### src/rtl/pq_front_end.sv
// Front-end controller for a 31-entry min-heap event queue: arbitrates producers into a staging FIFO
// and serialises enqueues/dequeues to the heap. Optional counters built when PQ_STATS_EN is defined.
//
//  state | meaning
//  RUN   | may issue one heap op (dequeue preferred over enqueue)
//  HOLD  | settle bubble after a dequeue; no heap op, deq_req ignored
module pq_front_end #(
    parameter int DW   = 16,
    parameter int NP   = 4,
    parameter int FAW  = 3,
    parameter int QCAP = 31
) (
    input  logic              CLK,
    input  logic              rst,
    input  logic [NP-1:0]     in_vld,
    input  logic [NP*DW-1:0]  in_data,
    output logic [NP-1:0]     in_rdy,
    input  logic              deq_req,
    output logic              deq_vld,
    output logic [DW-1:0]     deq_data,
    output logic              pq_enq,
    output logic              pq_deq,
    output logic [DW-1:0]     pq_inp_data,
    input  logic [DW-1:0]     pq_out_data,
    input  logic [4:0]        pq_count,
    output logic [FAW:0]      fifo_lvl,
    output logic [31:0]       stat_enq_cnt,
    output logic [31:0]       stat_deq_cnt
);

    localparam int PW    = (NP > 1) ? $clog2(NP) : 1;
    localparam int DEPTH = 1 << FAW;

    typedef enum logic {S_RUN, S_HOLD} state_t;

    state_t          state;
    logic [PW-1:0]   rr_ptr;
    logic [PW-1:0]   rr_nxt;
    logic [PW-1:0]   idx_p;
    logic [DW-1:0]   in_word [NP];
    logic [DW-1:0]   mem [DEPTH];
    logic [FAW-1:0]  wr_ptr;
    logic [FAW-1:0]  rd_ptr;
    logic [DW-1:0]   wr_data;
    logic            fifo_full;
    logic            fifo_empty;
    logic            push;
    logic            pop;
    logic            do_deq;
    logic            do_enq;
    logic [5:0]      cnt_eff;

    for (genvar i = 0; i < NP; i++) begin : g_word
        assign in_word[i] = in_data[i*DW +: DW];
    end

    assign fifo_full  = (fifo_lvl == (FAW+1)'(DEPTH));
    assign fifo_empty = (fifo_lvl == '0);

    // Round-robin: first valid producer at or after rr_ptr, wrapping.
    always_comb begin
        in_rdy  = '0;
        push    = 1'b0;
        rr_nxt  = rr_ptr;
        wr_data = '0;
        idx_p   = '0;
        for (int k = 0; k < NP; k++) begin
            idx_p = PW'((int'(rr_ptr) + k) % NP);
            if (!fifo_full && !push && in_vld[idx_p]) begin
                in_rdy[idx_p] = 1'b1;
                push          = 1'b1;
                wr_data       = in_word[idx_p];
                rr_nxt        = PW'((int'(idx_p) + 1) % NP);
            end
        end
    end

    // The heap reflects an enqueue one edge late, so the strobe in flight counts as occupied.
    assign cnt_eff = {1'b0, pq_count} + {5'b0, pq_enq};
    assign do_deq  = (state == S_RUN) && deq_req && (pq_count != 5'd0);
    assign do_enq  = (state == S_RUN) && !do_deq && !fifo_empty && (32'(cnt_eff) < QCAP);
    assign pop     = do_enq;

    always_ff @(posedge CLK or posedge rst) begin
        if (rst) begin
            rr_ptr   <= '0;
            wr_ptr   <= '0;
            rd_ptr   <= '0;
            fifo_lvl <= '0;
        end else begin
            if (push) begin
                wr_ptr <= wr_ptr + 1'b1;
                rr_ptr <= rr_nxt;
            end
            if (pop) rd_ptr <= rd_ptr + 1'b1;
            case ({push, pop})
                2'b10:   fifo_lvl <= fifo_lvl + 1'b1;
                2'b01:   fifo_lvl <= fifo_lvl - 1'b1;
                default: fifo_lvl <= fifo_lvl;
            endcase
        end
    end

    always_ff @(posedge CLK) begin
        if (push) mem[wr_ptr] <= wr_data;
    end

    always_ff @(posedge CLK or posedge rst) begin
        if (rst) begin
            state       <= S_RUN;
            pq_enq      <= 1'b0;
            pq_deq      <= 1'b0;
            pq_inp_data <= '0;
            deq_vld     <= 1'b0;
            deq_data    <= '0;
        end else begin
            pq_enq  <= do_enq;
            pq_deq  <= do_deq;
            deq_vld <= (state == S_HOLD);
            if (do_enq) pq_inp_data <= mem[rd_ptr];
            // Root sampled in the issue cycle, before the heap reorganises.
            if (do_deq) deq_data <= pq_out_data;
            case (state)
                S_RUN:   if (do_deq) state <= S_HOLD;
                S_HOLD:  state <= S_RUN;
                default: state <= S_RUN;
            endcase
        end
    end

`ifdef PQ_STATS_EN
    always_ff @(posedge CLK or posedge rst) begin
        if (rst) begin
            stat_enq_cnt <= '0;
            stat_deq_cnt <= '0;
        end else begin
            if (do_enq) stat_enq_cnt <= stat_enq_cnt + 32'd1;
            if (do_deq) stat_deq_cnt <= stat_deq_cnt + 32'd1;
        end
    end
`else
    assign stat_enq_cnt = '0;
    assign stat_deq_cnt = '0;
`endif

endmodule

### config.mk
export PLATFORM = asap7
export DESIGN_NAME = pq_front_end
export DESIGN_NICKNAME = d
export VERILOG_FILES = /design/src/rtl/pq_front_end.sv
export SDC_FILE = /design/constraint.sdc
export NUM_CORES = 1
export LEC_CHECK = 0
export ABC_AREA = 1
export BUFFER_PORTS_ARGS = -buffer_cell BUFx3_ASAP7_75t_R
export CAP_MARGIN = 20
export CORE_AREA = 0.8 0.8 14.9 25.5
export CORNER = BC
export DETAILED_ROUTE_END_ITERATION = 6
export DIE_AREA = 0 0 15.7 26.3
export PLACE_DENSITY_LB_ADDON = 0.25
export SYNTH_ARGS = -nofsm -noshare
export SYNTH_HDL_FRONTEND = slang
export SYNTH_SLANG_ARGS = --single-unit
export TNS_END_PERCENT = 10
### constraint.sdc
# times in ps, capacitances in fF
create_clock -name CLK -period 611 [get_ports CLK]
set_input_delay 0 -clock CLK [delete_from_list [all_inputs] [get_ports CLK]]
set_output_delay 0 -clock CLK [all_outputs]
set_load 3 [all_outputs]
* Yosys cells after proc, flatten, opt, wreduce, memory -nomap -nowiden *
Memories as Yosys holds them, arrays and structs flattened. A register that Yosys moved wholly into a read port is not among the register bits.
Index checks and enable logic that the tools add are counted.

operators by class
  $lt $le $gt $ge = 13
  reduce and logical (&&, ||, !) cells = 27
  multiplexer cells = 49
  add/subtract/negate cells = 11
  equal/unequal tests = 3
  bitwise operators = 8

operators by type and width
  cell                                                  count
  two-way mux 16 bit                                    12
  binary-select mux 16 bit (select 2 bit)               4
  logical AND 1 bit                                     16
  two-way mux 4 bit                                     4
  two-way mux 1 bit                                     15
  >= comparator 3 bit (second input constant)           4
  < comparator 2 x 3 -> 1 bit (second input constant)   4
  inverter 2 -> 3 bit                                   4
  OR 4 bit                                              3
  adder 2 x 1 -> 2 bit (second input constant)          4
  binary-select mux 1 bit (select 2 bit)                4
  demux 1 bit (select 2 bit)                            4
  >= comparator 2 x 1 -> 1 bit (second input constant)  4
  two-way mux 2 bit                                     4
  case mux 4 bit (2 select lines)                       1
  adder 3 x 1 -> 3 bit (second input constant)          2
  adder 5 x 1 -> 6 bit                                  1
  logical NOT 1 bit                                     6
  < comparator 6 x 5 -> 1 bit (second input constant)   1
  nonzero test 5 bit                                    1
  adder 2 bit (second input constant)                   2
  adder 4 x 1 -> 4 bit (second input constant)          1
  == test 4 bit (second input constant)                 1
  logical NOT 4 bit                                     1
  other kinds (8)                                       8

storage, ports and cells
  output and inout bits = 107
  bits in writable memories = 128
  input bits = 92
  logic and storage cells = 121
  flip-flop bits (word level) = 32
  memories = 1

memory list
  memory  depth  bits a word  rd ports  clocked after memory_dff  wr ports  line  source
  mem     8      16           1         1                         1         41    logic [DW-1:0] mem [DEPTH];

* Longest topological paths before layout *
Gate-level depths: netlist of run 1.

  word-level depth = 18
  depth in mapped cells = 14
  gate-level depth less buffers = 13

* Worst setup path before layout of run 1 *
No wires, ideal clock.

  path type = reg2reg
  from = register fifo_lvl[0]
  to = register fifo_lvl[2]
  setup time = 14.7 ps
  stages on the path, launching flop included = 14
  arrival = 267.8 ps
  path buffers = 0
  setup slack = 328.5 ps
  period minus slack after synthesis = 282.5 ps
  data required time = 596.3 ps
  cells stage by stage = DFFASRHQNx1 INVx3 NOR2x1 NAND2x1 OAI21x1 NOR2x1 NOR2x2 NAND3x2 NOR2x1 FAx1 INVx1 NAND2x1 NAND2x1 XOR2x2

between the ends
  longest elaborated chain between the ends = 18
  elaborated cells on any way between the ends = 26
  those cells by class = add/sub (2); eq/ne (3); mux (5); reduce/logical (16)

RTL lines
  element                                                                       line  source
  start, declared                                                               26    output logic [FAW:0] fifo_lvl,
  start signal, assigned                                                        97    2'b10: fifo_lvl <= fifo_lvl + 1'b1;
  start signal, assigned                                                        98    2'b01: fifo_lvl <= fifo_lvl - 1'b1;
  start signal, assigned                                                        99    default: fifo_lvl <= fifo_lvl;
  == test 4 bit                                                                 57    assign fifo_full = (fifo_lvl == (FAW+1)'(DEPTH));
  logical NOT 1 bit                                                             69    if (!fifo_full && !push && in_vld[idx_p]) begin
  logical AND 1 bit                                                             69
  two-way mux 1 bit                                                             69
  logical NOT 1 bit                                                             69
  logical AND 1 bit (2 in a row)                                                69
  two-way mux 1 bit                                                             69
  logical NOT 1 bit                                                             69
  logical AND 1 bit (2 in a row)                                                69
  two-way mux 1 bit                                                             69
  logical NOT 1 bit                                                             69
  logical AND 1 bit (2 in a row)                                                69
  two-way mux 1 bit                                                             69
  == test 2 x 1 -> 1 bit / == test 2 bit (equally long branches)                96    case ({push, pop})
  case mux 4 bit (2 select lines) / nonzero test 2 bit (equally long branches)  n/a

Several ways; a longest one is shown, not always the timed one.
A chain may end at the register's enable or synchronous reset.

* Worst setup path after layout of run 1 *
  from = register rr_ptr[0]
  to = memory mem[6][8]

between the ends
  longest elaborated chain between the ends = 18
  elaborated cells on any way between the ends = 47
  those cells by class = add/sub (3); mux (30); bitwise (4); reduce/logical (10)

RTL lines
  element                                  line  source
  start, declared                          37    logic [PW-1:0] rr_ptr;
  start signal, assigned                   93    rr_ptr <= rr_nxt;
  binary-select mux 1 bit (select 2 bit)   69
  two-way mux 1 bit (implied by the code)  69
  logical AND 1 bit                        69
  two-way mux 1 bit                        69
  logical NOT 1 bit                        69
  logical AND 1 bit (2 in a row)           69
  two-way mux 1 bit                        69
  logical NOT 1 bit                        69
  logical AND 1 bit (2 in a row)           69
  two-way mux 1 bit                        69
  logical NOT 1 bit                        69
  logical AND 1 bit (2 in a row)           69
  two-way mux 1 bit                        69
  two-way mux 1 bit                        105   if (push) mem[wr_ptr] <= wr_data;
  two-way mux 1 bit (implied by the code)  105
  end, declared                            41

Several ways; a longest one is shown, not always the timed one. The select of a mux whose other input is x is not followed.

==> metrics.cfg, run 1 <==
[routing]
wl_um = 3430
ant_nets = 0
drtIter0Drc = 142
vias_per_cell = 6.59
routedWlPerCell_um = 1.86
drc = 0
vias = 12100
first_pass_iters = 4

[worst_setup_path]
crit_slowest_cell = OR2x2
worst_ep_required_time_ps = 656
crit_chain = BUFx6f > INVx6 > NAND2x1 > NAND2x1 > BUFx2 > OAI21x1 > NOR2x1 > BUFx2 > NOR2x2 > NAND3x2 > NAND2x2 > OR2x2 > OAI21x1
rr_startpoint = rr_ptr[0]$_DFFE_PP0P_
cp.arrival_ps = 482
cp-start-kind = register
worstPathMaxFanout = 76
critPathBufInv = 4
slowest_delay_ps = 66
cp-startpoint = rr_ptr[0]$_DFFE_PP0P_
path_delay_family = simple AND/OR/NAND/NOR gates
critPathKind = register to register
cp-end-kind = register

[logic_synthesis]
netlist_area_um2 = 170
synth_compound_area_share_pct = 37.7
yosys.area_share.adder_pct = 0.120
synth_comb_area_leader = compound AO/OA/AOI/OAI gates
synth_warnings = 1
synth_xor_xnor_area_share_pct = 0.955
synth_cells = 1448
ys_seq_area_share_pct = 32.5
yosys.area_share.simple_pct = 16.2
synthDistinctLibCells = 35
syn_avg_cell_area_um2 = 0.117
synth_seq_cells = 175

[layout]
drive_gt1_share_pct = 22.6
syn2layout_area_growth_pct = 13.4
diodes = 0
final_core_util_pct = 55.7
fin_nets = 1738
nFillCells = 1822

[cts]
clk_latency_ps = 61
numCtsBuffers = 17
clock_sinks = 175
cts.path.max_buffers = 2
htreeDepth = 4
cts-root-buf = BUFx8
clkTransAtPathRegs_ps = 11
cts_tree = built

[die]
io_pins = 199
die_y_um = 26.3
chipWidth_um = 15.7
core_area_um2 = 345
fp-row-count = 91
die-area_um2 = 413
initial_utilization_pct = 49.1

[timing]
maxSlewHeadroom_pct = 43.1
final.min_clock_period_ps = 437
setup_viol = 0
fin_crit_sh_pct = 71.5
slew_viol_final = 0
fin_skew_ps = 6.76
fmax_ghz = 2.29
worst_pin_slew_ps = 182
finalHoldViolations = 0
rsz0062_at_grt = false
tns_ps = 0

[min_path]
min_from = pq_out_data[0]
hold_path_class = input port to register

[placement]
hpwl_um = 2460
port_buffers = 134
gp_congestion = 0.527

[global_routing]
grt_pass1_vias = 11800
use_m3_pct = 23.6
use_m4_pct = 2.90
use_m2_pct = 21.1
grt_max_degree = 77
overflow = 0
grt_busiest_layer = M3
track_usage_pct = 10.3
grt_pass1_wl_um = 5640

[pwr]
p_leak_uw = 0.103
power_density_nw_per_um2 = 20000
ir_worst_vdd_mv = 6.33

[run]
maxCapViolCount = 0

[status]
outcome = completed

sequential cells by signal, indices dropped and copies added, names as in the netlist:
| signal | flops |
|---|---|
| pq_deq | 1 |
| pq_enq | 1 |
| fifo_lvl | 4 |
| rd_ptr | 3 |
| deq_vld | 1 |
| mem | 128 |
| wr_ptr | 3 |
| pq_inp_data | 16 |
| rr_ptr | 2 |
| deq_data | 16 |
path summary, 6_finish.rpt:
| check | endpoint | slack, ps | depth (start not counted) |
|---|---|---|---|
| worst max-delay path | mem[6][8]$_DFFE_PP_ | 174 | 13 |
| worst min-delay path | deq_data[0]$_DFFE_PP0P_ | 3 | 6 |
| worst max register to register | mem[6][8]$_DFFE_PP_ | 174 | 13 |
| worst min register to register | pq_inp_data[13]$_DFFE_PP0P_ | 38 | 1 |
| max in group asynchronous | wr_ptr[0]$_DFFE_PP0P_ | 567 | 6 |
| min in group asynchronous | pq_inp_data[9]$_DFFE_PP0P_ | 4 | 6 |
final cells by class:
class                      instances  area [um2]  share of cell area [%]
tap                              182        5.31                    2.76
inverter                         171        7.65                    3.98
sequential                       175        55.1                    28.7
clock inverter                     6       0.423                   0.220
clock buffer                      26        6.17                    3.21
timing repair buffer             235        19.5                    10.2
tie                              111        4.86                    2.53
multi-input combinational        934        93.1                    48.5
cells in the final DEF, fill, tap and decap left out, drive strengths merged:
cell and n:
NAND3 3, OA21 1, AOI21 23, XNOR2 1, FA 1, AND2 68
AND3 17, AOI211 1, INV 177, NOR2 119, AOI22 17, OAI21 240
AND4 2, BUF 261, TIELO 64, DFFHQN 128, NAND2 79, OR2 7
TIEHI 47, AOI221 4, DFFASRHQN 47, XOR2 9, OR3 3, AO21 339
layer usage:
| metal | part of all wire [%] | routed length [um] |
|---|---|---|
| M5 | 1.5 | 51 |
| M4 | 8.4 | 289 |
| M6 | 0 | 0 |
| M7 | 0 | 0 |
| M3 | 54 | 1860 |
| M2 | 36 | 1230 |
kinds of logic (layout without fill, tap and decap cells):
logic type / Yosys count / in the layout
AO/OA/AOI/OAI: 625 / 625
XOR/XNOR: 10 / 10
adder cells (fa/ha/maj): 1 / 1
buffers and inverters: 337 / 438
flip-flops: 175 / 175
other: 2 / 111
AND/OR/NAND/NOR: 298 / 298
through the flow:
| stage | power (uW) | setup WS [ps] | instances | hold slack (ps) | instance area [um2] |
|---|---|---|---|---|---|
| 3_3_place_gp | 3350 | 179 | 1722 | 14.0 | 179 |
| 6_report | 3850 | 174 | 1840 | 2.64 | 192 |
| 2_1_floorplan | 3170 | 328 | 1557 | 2.92 | 174 |
| 3_5_place_dp | 3380 | 200 | 1723 | 14.1 | 179 |
| 4_1_cts | 3860 | 180 | 1840 | 0.556 | 192 |
| 5_1_grt | 4000 | 163 | 1840 | 1.01 | 192 |
Yosys cell counts:
| cell type | n | area (um2) |
|---|---|---|
| AO21x1 | 339 | 29.7 |
| OAI21x1 | 240 | 28.0 |
| INVx1 | 165 | 7.22 |
| BUFx2 | 143 | 10.4 |
| DFFHQNx1 | 128 | 37.3 |
| NOR2x1 | 110 | 9.62 |
| NAND2x1 | 74 | 6.47 |
| AND2x2 | 68 | 5.95 |
| DFFASRHQNx1 | 47 | 17.8 |
| AOI21x1 | 23 | 2.68 |
| AOI22x1 | 17 | 2.48 |
| AND3x1 | 16 | 1.40 |
| BUFx6f | 9 | 1.31 |
| NOR2x2 | 9 | 1.31 |
| XOR2x2 | 9 | 1.44 |
| OR2x2 | 7 | 0.612 |
| BUFx3 | 6 | 0.525 |
| BUFx4f | 6 | 0.700 |
| NAND2x2 | 5 | 0.729 |
| AOI221x1 | 4 | 0.816 |
| INVx2 | 3 | 0.175 |
| OR3x1 | 3 | 0.262 |
| AND4x1 | 2 | 0.204 |
| BUFx12f | 2 | 0.525 |
| INVx3 | 2 | 0.146 |
| NAND3x2 | 2 | 0.583 |
| AND3x2 | 1 | 0.102 |
| AOI211x1 | 1 | 0.175 |
| FAx1 | 1 | 0.204 |
| INVx6 | 1 | 0.117 |
| NAND3x1 | 1 | 0.160 |
| OA21x2 | 1 | 0.102 |
| TIEHIx1 | 1 | 0.0437 |
| TIELOx1 | 1 | 0.0437 |
| XNOR2x1 | 1 | 0.175 |
timing repair:
action                    4_1_cts  5_1_grt
hold endpoints to repair       64        0
gates resized for setup         0        0
hold buffers                   85        0
setup buffers                   0        0
power breakdown:
part | internal [uW] | switching [uW] | total (uW)
clock network | 282 | 179 | 460
registers | 750 | 118 | 868
logic | 926 | 1590 | 2520
tightest hold or removal path: cells and delay by family:
family          cells  cell delay (ps)
compound gates      1               14
buf+inv             5               59
(Power assumes the default switching activity.)
==> run 2: changes to the inputs <==
==> constraint.sdc (replaced) <==
# times in ps, capacitances in fF
create_clock -name CLK -period 404 [get_ports CLK]
set_input_delay 0 -clock CLK [delete_from_list [all_inputs] [get_ports CLK]]
set_output_delay 0 -clock CLK [all_outputs]
set_load 3 [all_outputs]
==> metrics.cfg, run 2 (synthesis gave the netlist of run 1 again) <==
[status]
outcome = completed

[routing]
m2_length_um = 1220
wl_m3_um = 1970
drc = 0
wl_m4_um = 272
drtIter0Drc = 146
vias_per_cell = 6.62
first_pass_iters = 3
wl_um = 3500
vias = 12200
ant_nets = 0
routedWlPerCell_um = 1.89

[die]
fp-row-count = 91
die_y_um = 26.3
chipWidth_um = 15.7
io_pins = 199
core_area_um2 = 345
initial_utilization_pct = 49.1
die-area_um2 = 413

[timing]
tns_ps = 0
fmax_ghz = 2.83
fin_ws_ps = 50.8
fin_skew_ps = 8.90
fin_crit_sh_pct = 87.4
slew_viol_final = 0
finalHoldViolations = 0
final.min_clock_period_ps = 353
rsz0062_at_grt = false
worst_pin_slew_ps = 145
setup_viol = 0
maxSlewHeadroom_pct = 54.6

[cts]
htreeDepth = 4
cts.path.max_buffers = 2
cts_tree = built
clkTransAtPathRegs_ps = 11
clk_latency_ps = 62
numCtsBuffers = 17
postCtsSetupRepairBufs = 0
clock_sinks = 175
ctsResizeCount = 0
cts-root-buf = BUFx8

[pwr]
ir_worst_vdd_mv = 9.88
p_leak_uw = 0.104
total_power_uw = 5860
power_density_nw_per_um2 = 30300

[run]
maxCapViolCount = 0

[placement]
dp.cells = 1731
port_buffers = 134
gp_congestion = 0.536
hpwl_um = 2510
dp_slack_ps = 76.5

[worst_setup_path]
worst_ep_required_time_ps = 404
critPathKind = register to primary output
slowest_delay_ps = 56
cp-end-kind = primary output
crit_chain = BUFx6f > XNOR2x1 > INVx2 > NOR2x2 > INVx1 > NAND2x2 > AND3x2 > AOI221x1 > OAI21x1 > BUFx3
worstPathMaxFanout = 76
cp-start-kind = register
cp.arrival_ps = 353
crit_slowest_cell = AND3x2

[layout]
diodes = 0
reg_top3 = mem (128), deq_data (16), pq_inp_data (16)
largest_register_ffs = 128
layout_common_cells = 339 x AO21x1, 240 x OAI21x1, 165 x INVx1, 154 x BUFx3, 128 x DFFHQNx1
fin_nets = 1747
layout_commonest_cell = AO21x1
top_register = mem
syn2layout_area_growth_pct = 14.1
drive_gt1_share_pct = 23.0
nFillCells = 1928
final_cells = 1849

[global_routing]
overflow = 0
track_usage_pct = 10.5
grt_pass1_vias = 12000
grt_pass1_wl_um = 5750
grt_max_degree = 77

[min_path]
hold_path_class = input port to register

==> run 2: final timing paths <==
check / slack, ps / cells after the start / endpoint / startpoint
worst max-delay path: 51 / 10 / in_rdy[2] / rr_ptr[0]$_DFFE_PP0P_
worst min-delay path: 4 / 6 / deq_data[15]$_DFFE_PP0P_ / pq_out_data[15]
worst max register to register: 54 / 11 / mem[4][8]$_DFFE_PP_ / rr_ptr[0]$_DFFE_PP0P_
worst min register to register: 38 / 1 / pq_inp_data[13]$_DFFE_PP0P_ / pq_inp_data[13]$_DFFE_PP0P_
max in group asynchronous: 364 / 6 / deq_data[11]$_DFFE_PP0P_ / rst
min in group asynchronous: 4 / 6 / pq_inp_data[5]$_DFFE_PP0P_ / rst
==> run 2: repair_timing <==
action | CTS | global route
setup endpoints to repair | 0 | 0
hold endpoints to repair | 64 | 0
hold buffers | 86 | 0
==> run 2: area by class of cell <==
cell class / instances / area, um2 / share of cell area [%]
Multi-Input combinational cell: 934 / 93.1 / 48.1
Tie cell: 111 / 4.86 / 2.51
Timing Repair Buffer: 244 / 20.3 / 10.5
Sequential cell: 175 / 55.1 / 28.5
Inverter: 171 / 7.65 / 3.96
Tap cell: 182 / 5.31 / 2.74
Clock buffer: 18 / 5.54 / 2.86
Clock inverter: 14 / 1.53 / 0.791
==> run 2: where the power goes <==
| part | switching, uW | internal [uW] | leakage, uW |
|---|---|---|---|
| Combinational | 2420 | 1410 | 0.0715 |
| Clock | 304 | 418 | 0.00661 |
| Sequential | 178 | 1130 | 0.0258 |
| Total | 2900 | 2960 | 0.104 |
==> run 2: per-stage QoR <==
| stage | util [%] | hold slack, ps | area, um2 |
|---|---|---|---|
| after global routing | 56.1 | 2.24 | 193 |
| after global placement | 52.2 | 14.0 | 180 |
| after CTS | 56.1 | 0.742 | 193 |
| after detailed placement | 52.2 | 14.1 | 180 |
| final | 56.1 | 3.99 | 193 |
| after floorplan | - | 2.92 | 174 |
==> run 2: per-layer routing <==
metal	up-vias	part of all wire [%]	track usage, %
M7	-	0	0
M6	0	0	0
M5	0	1.2	1.69
M4	46	7.8	2.69
M3	538	56	24.9
M2	6675	35	21.1
M1	4990	-	-
==> run 2: critical path, delay by kind of cell, from the launching register on <==
family / cells / cell delay (ps)
AO/OA/AOI/OAI: 2 / 36
XOR/XNOR: 1 / 36
AND/OR/NAND/NOR: 3 / 83
flip-flops: 1 / 42
buffers and inverters: 4 / 70
==> run 3: changes to the inputs <==
--- a/config.mk
+++ b/config.mk
@@ -5,13 +5,12 @@
 export SDC_FILE = /design/constraint.sdc
 export NUM_CORES = 1
 export LEC_CHECK = 0
-export ABC_AREA = 1
 export BUFFER_PORTS_ARGS = -buffer_cell BUFx3_ASAP7_75t_R
 export CAP_MARGIN = 20
-export CORE_AREA = 0.8 0.8 14.9 25.5
+export CORE_AREA = 0.8 0.8 14.8 25.4
 export CORNER = BC
 export DETAILED_ROUTE_END_ITERATION = 6
-export DIE_AREA = 0 0 15.7 26.3
+export DIE_AREA = 0 0 15.6 26.2
 export PLACE_DENSITY_LB_ADDON = 0.25
 export SYNTH_ARGS = -nofsm -noshare
 export SYNTH_HDL_FRONTEND = slang
==> metrics.cfg, run 3 <==
[die]
initial_utilization_pct = 48.9
chipWidth_um = 15.6
core_area_um2 = 344
die-area_um2 = 409
die_y_um = 26.2
fp-row-count = 91
io_pins = 199

[worst_setup_path]
cp.arrival_ps = 372
cp-end-kind = primary output
slowest_delay_ps = 55
critPathKind = register to primary output
worst_ep_required_time_ps = 404
cp-start-kind = register
crit_slowest_cell = OR5x1
crit_chain = INVx1 > OA211x2 > OR5x1 > NOR2x2 > OA211x2 > AO21x1 > BUFx3
cpMostUsedCell = OA211x2
worstPathMaxFanout = 23

[placement]
placed_area_um2 = 177
port_buffers = 134
gp_congestion = 0.541
hpwl_um = 2380
dp.cells = 1674

[global_routing]
use_m3_pct = 23.1
grt_pass1_vias = 11400
use_m2_pct = 22.4
grt_busiest_layer = M3
use_m4_pct = 2.76
overflow = 0
grt_pass1_wl_um = 5550
track_usage_pct = 10.4
grt_max_degree = 106

[cts]
cts_hold_buffers = 86
cts-root-buf = BUFx8
cts_tree = built
numCtsBuffers = 17
htreeDepth = 4
clock_sinks = 175
ctsResizeCount = 0
clk_latency_ps = 60
clkTransAtPathRegs_ps = 11
postCtsSetupRepairBufs = 0
cts.path.max_buffers = 2

[timing]
setup_viol = 0
tns_ps = 0
rsz0062_at_grt = false
fin_skew_ps = 5.47
maxSlewHeadroom_pct = 30.9
slew_viol_final = 0
final.min_clock_period_ps = 372
worst_pin_slew_ps = 221
whs_ps = -0.918
finalHoldViolations = 4
fin_crit_sh_pct = 92.1
fmax_ghz = 2.69

[logic_synthesis]
synth_xor_xnor_area_share_pct = 0.860
synth_top_flop_cell = DFFHQNx1
yosys.area_share.simple_pct = 21.8
synthDistinctLibCells = 34
synth.largest_area_cell = DFFHQNx1
ys_seq_area_share_pct = 32.8
yosys-top-cells-area = DFFHQNx1 22%, OA211x2 12%, DFFASRHQNx1 11%
netlist_area_um2 = 168
synth_compound_area_share_pct = 31.2
synth_seq_cells = 175
synth_top_area_share_pct = 22.2
synth_warnings = 1
async_flop_share_pct = 26.9
yosys-top-cells-count = 176 x NAND2x1, 167 x OA211x2, 163 x INVx1, 161 x BUFx2, 128 x DFFHQNx1
synth_comb_area_leader = compound AO/OA/AOI/OAI gates
synth_cells = 1412
yosys.area_share.adder_pct = 0.122
syn_avg_cell_area_um2 = 0.119
synthMostInstantiatedCell = NAND2x1

[layout]
nFillCells = 1862
drive_gt1_share_pct = 41.8
multi_input_area_um2 = 90.7
final_cells = 1792
final_cell_area_um2 = 191
regArea_um2 = 55.1
diodes = 0
top_register = mem
reg_top3 = mem (128), deq_data (16), pq_inp_data (16)
layout_common_cells = 176 x NAND2x1, 167 x OA211x2, 163 x INVx1, 152 x BUFx3, 128 x DFFHQNx1
syn2layout_area_growth_pct = 13.7
layout_commonest_cell = NAND2x1
largest_register_ffs = 128
fin_nets = 1690

[routing]
first_pass_iters = 4
wl_um = 3520
ant_nets = 0
drtIter0Drc = 274
drc = 0
vias = 12500
routedWlPerCell_um = 1.96
vias_per_cell = 6.95

[pwr]
total_power_uw = 5470
p_leak_uw = 0.111
power_density_nw_per_um2 = 28600
ir_worst_vdd_mv = 8.58

[status]
violations = negative hold slack
outcome = finished, violations left

[min_path]
hold_path_class = input port to async pin

[run]
maxCapViolCount = 0

[run 3: stage by stage]
stage / util, % / worst slack [ps]
2_1_floorplan: - / 164
3_3_place_gp: 51.6 / 78.8
3_5_place_dp: 51.6 / 73.9
4_1_cts: 55.5 / 33.5
5_1_grt: 55.5 / 17.8
6_report: 55.5 / 32.0
[run 3: cell type report]
class	instances	share of cell area (%)
Clock buffer	26	3.60
Clock inverter	6	0.275
Inverter	164	3.78
Multi-Input combinational cell	885	47.5
Sequential cell	175	28.9
Tap cell	182	2.78
Tie cell	111	2.54
Timing Repair Buffer	243	10.6
[run 3: power by group]
part           internal [uW]  switching, uW  total, uW  leakage [uW]
registers               1210            216       1420        0.0250
logic                   1650           1630       3280        0.0788
clock network            488            277        765       0.00718
[run 3: worst max-delay path, delay by kind of cell, from the launching register on]
kind | cells | cell delay, ps
flops | 1 | 49
buf+inv | 2 | 60
simple gates | 2 | 97
compound gates | 3 | 94
[run 3: kinds of logic after synthesis]
kind of cell    after synthesis
compound gates              466
xor+xnor                      9
fa+ha+maj                     1
buf+inv                     350
flops                       175
other cells                   2
simple gates                409
[run 3: worst paths after layout]
| kind | from | end | slack [ps] | depth (start not counted) |
|---|---|---|---|---|
| max | rr_ptr[1]$_DFFE_PP0P_ | in_rdy[0] | 32 | 7 |
| min | rst | pq_inp_data[11]$_DFFE_PP0P_ | -0.9 | 6 |
| max reg2reg | rr_ptr[0]$_DFFE_PP0P_ | mem[5][14]$_DFFE_PP_ | 51 | 7 |
| min reg2reg | pq_deq$_DFF_PP0_ | deq_vld$_DFF_PP0_ | 40 | 1 |
| max in group asynchronous | rst | fifo_lvl[3]$_DFFE_PP0P_ | 358 | 6 |
| min in group CLK | deq_req | deq_data[11]$_DFFE_PP0P_ | 4 | 5 |
[run 3: per-layer routing]
metal / wire (um) / part of all wire [%] / up-vias
M2: 1300 / 37 / 6758
M5: 59 / 1.7 / 0
M6: 0 / 0 / 0
M3: 1840 / 52 / 650
M4: 317 / 9.0 / 59
M7: 0 / 0 / -
M1: - / - / 4995
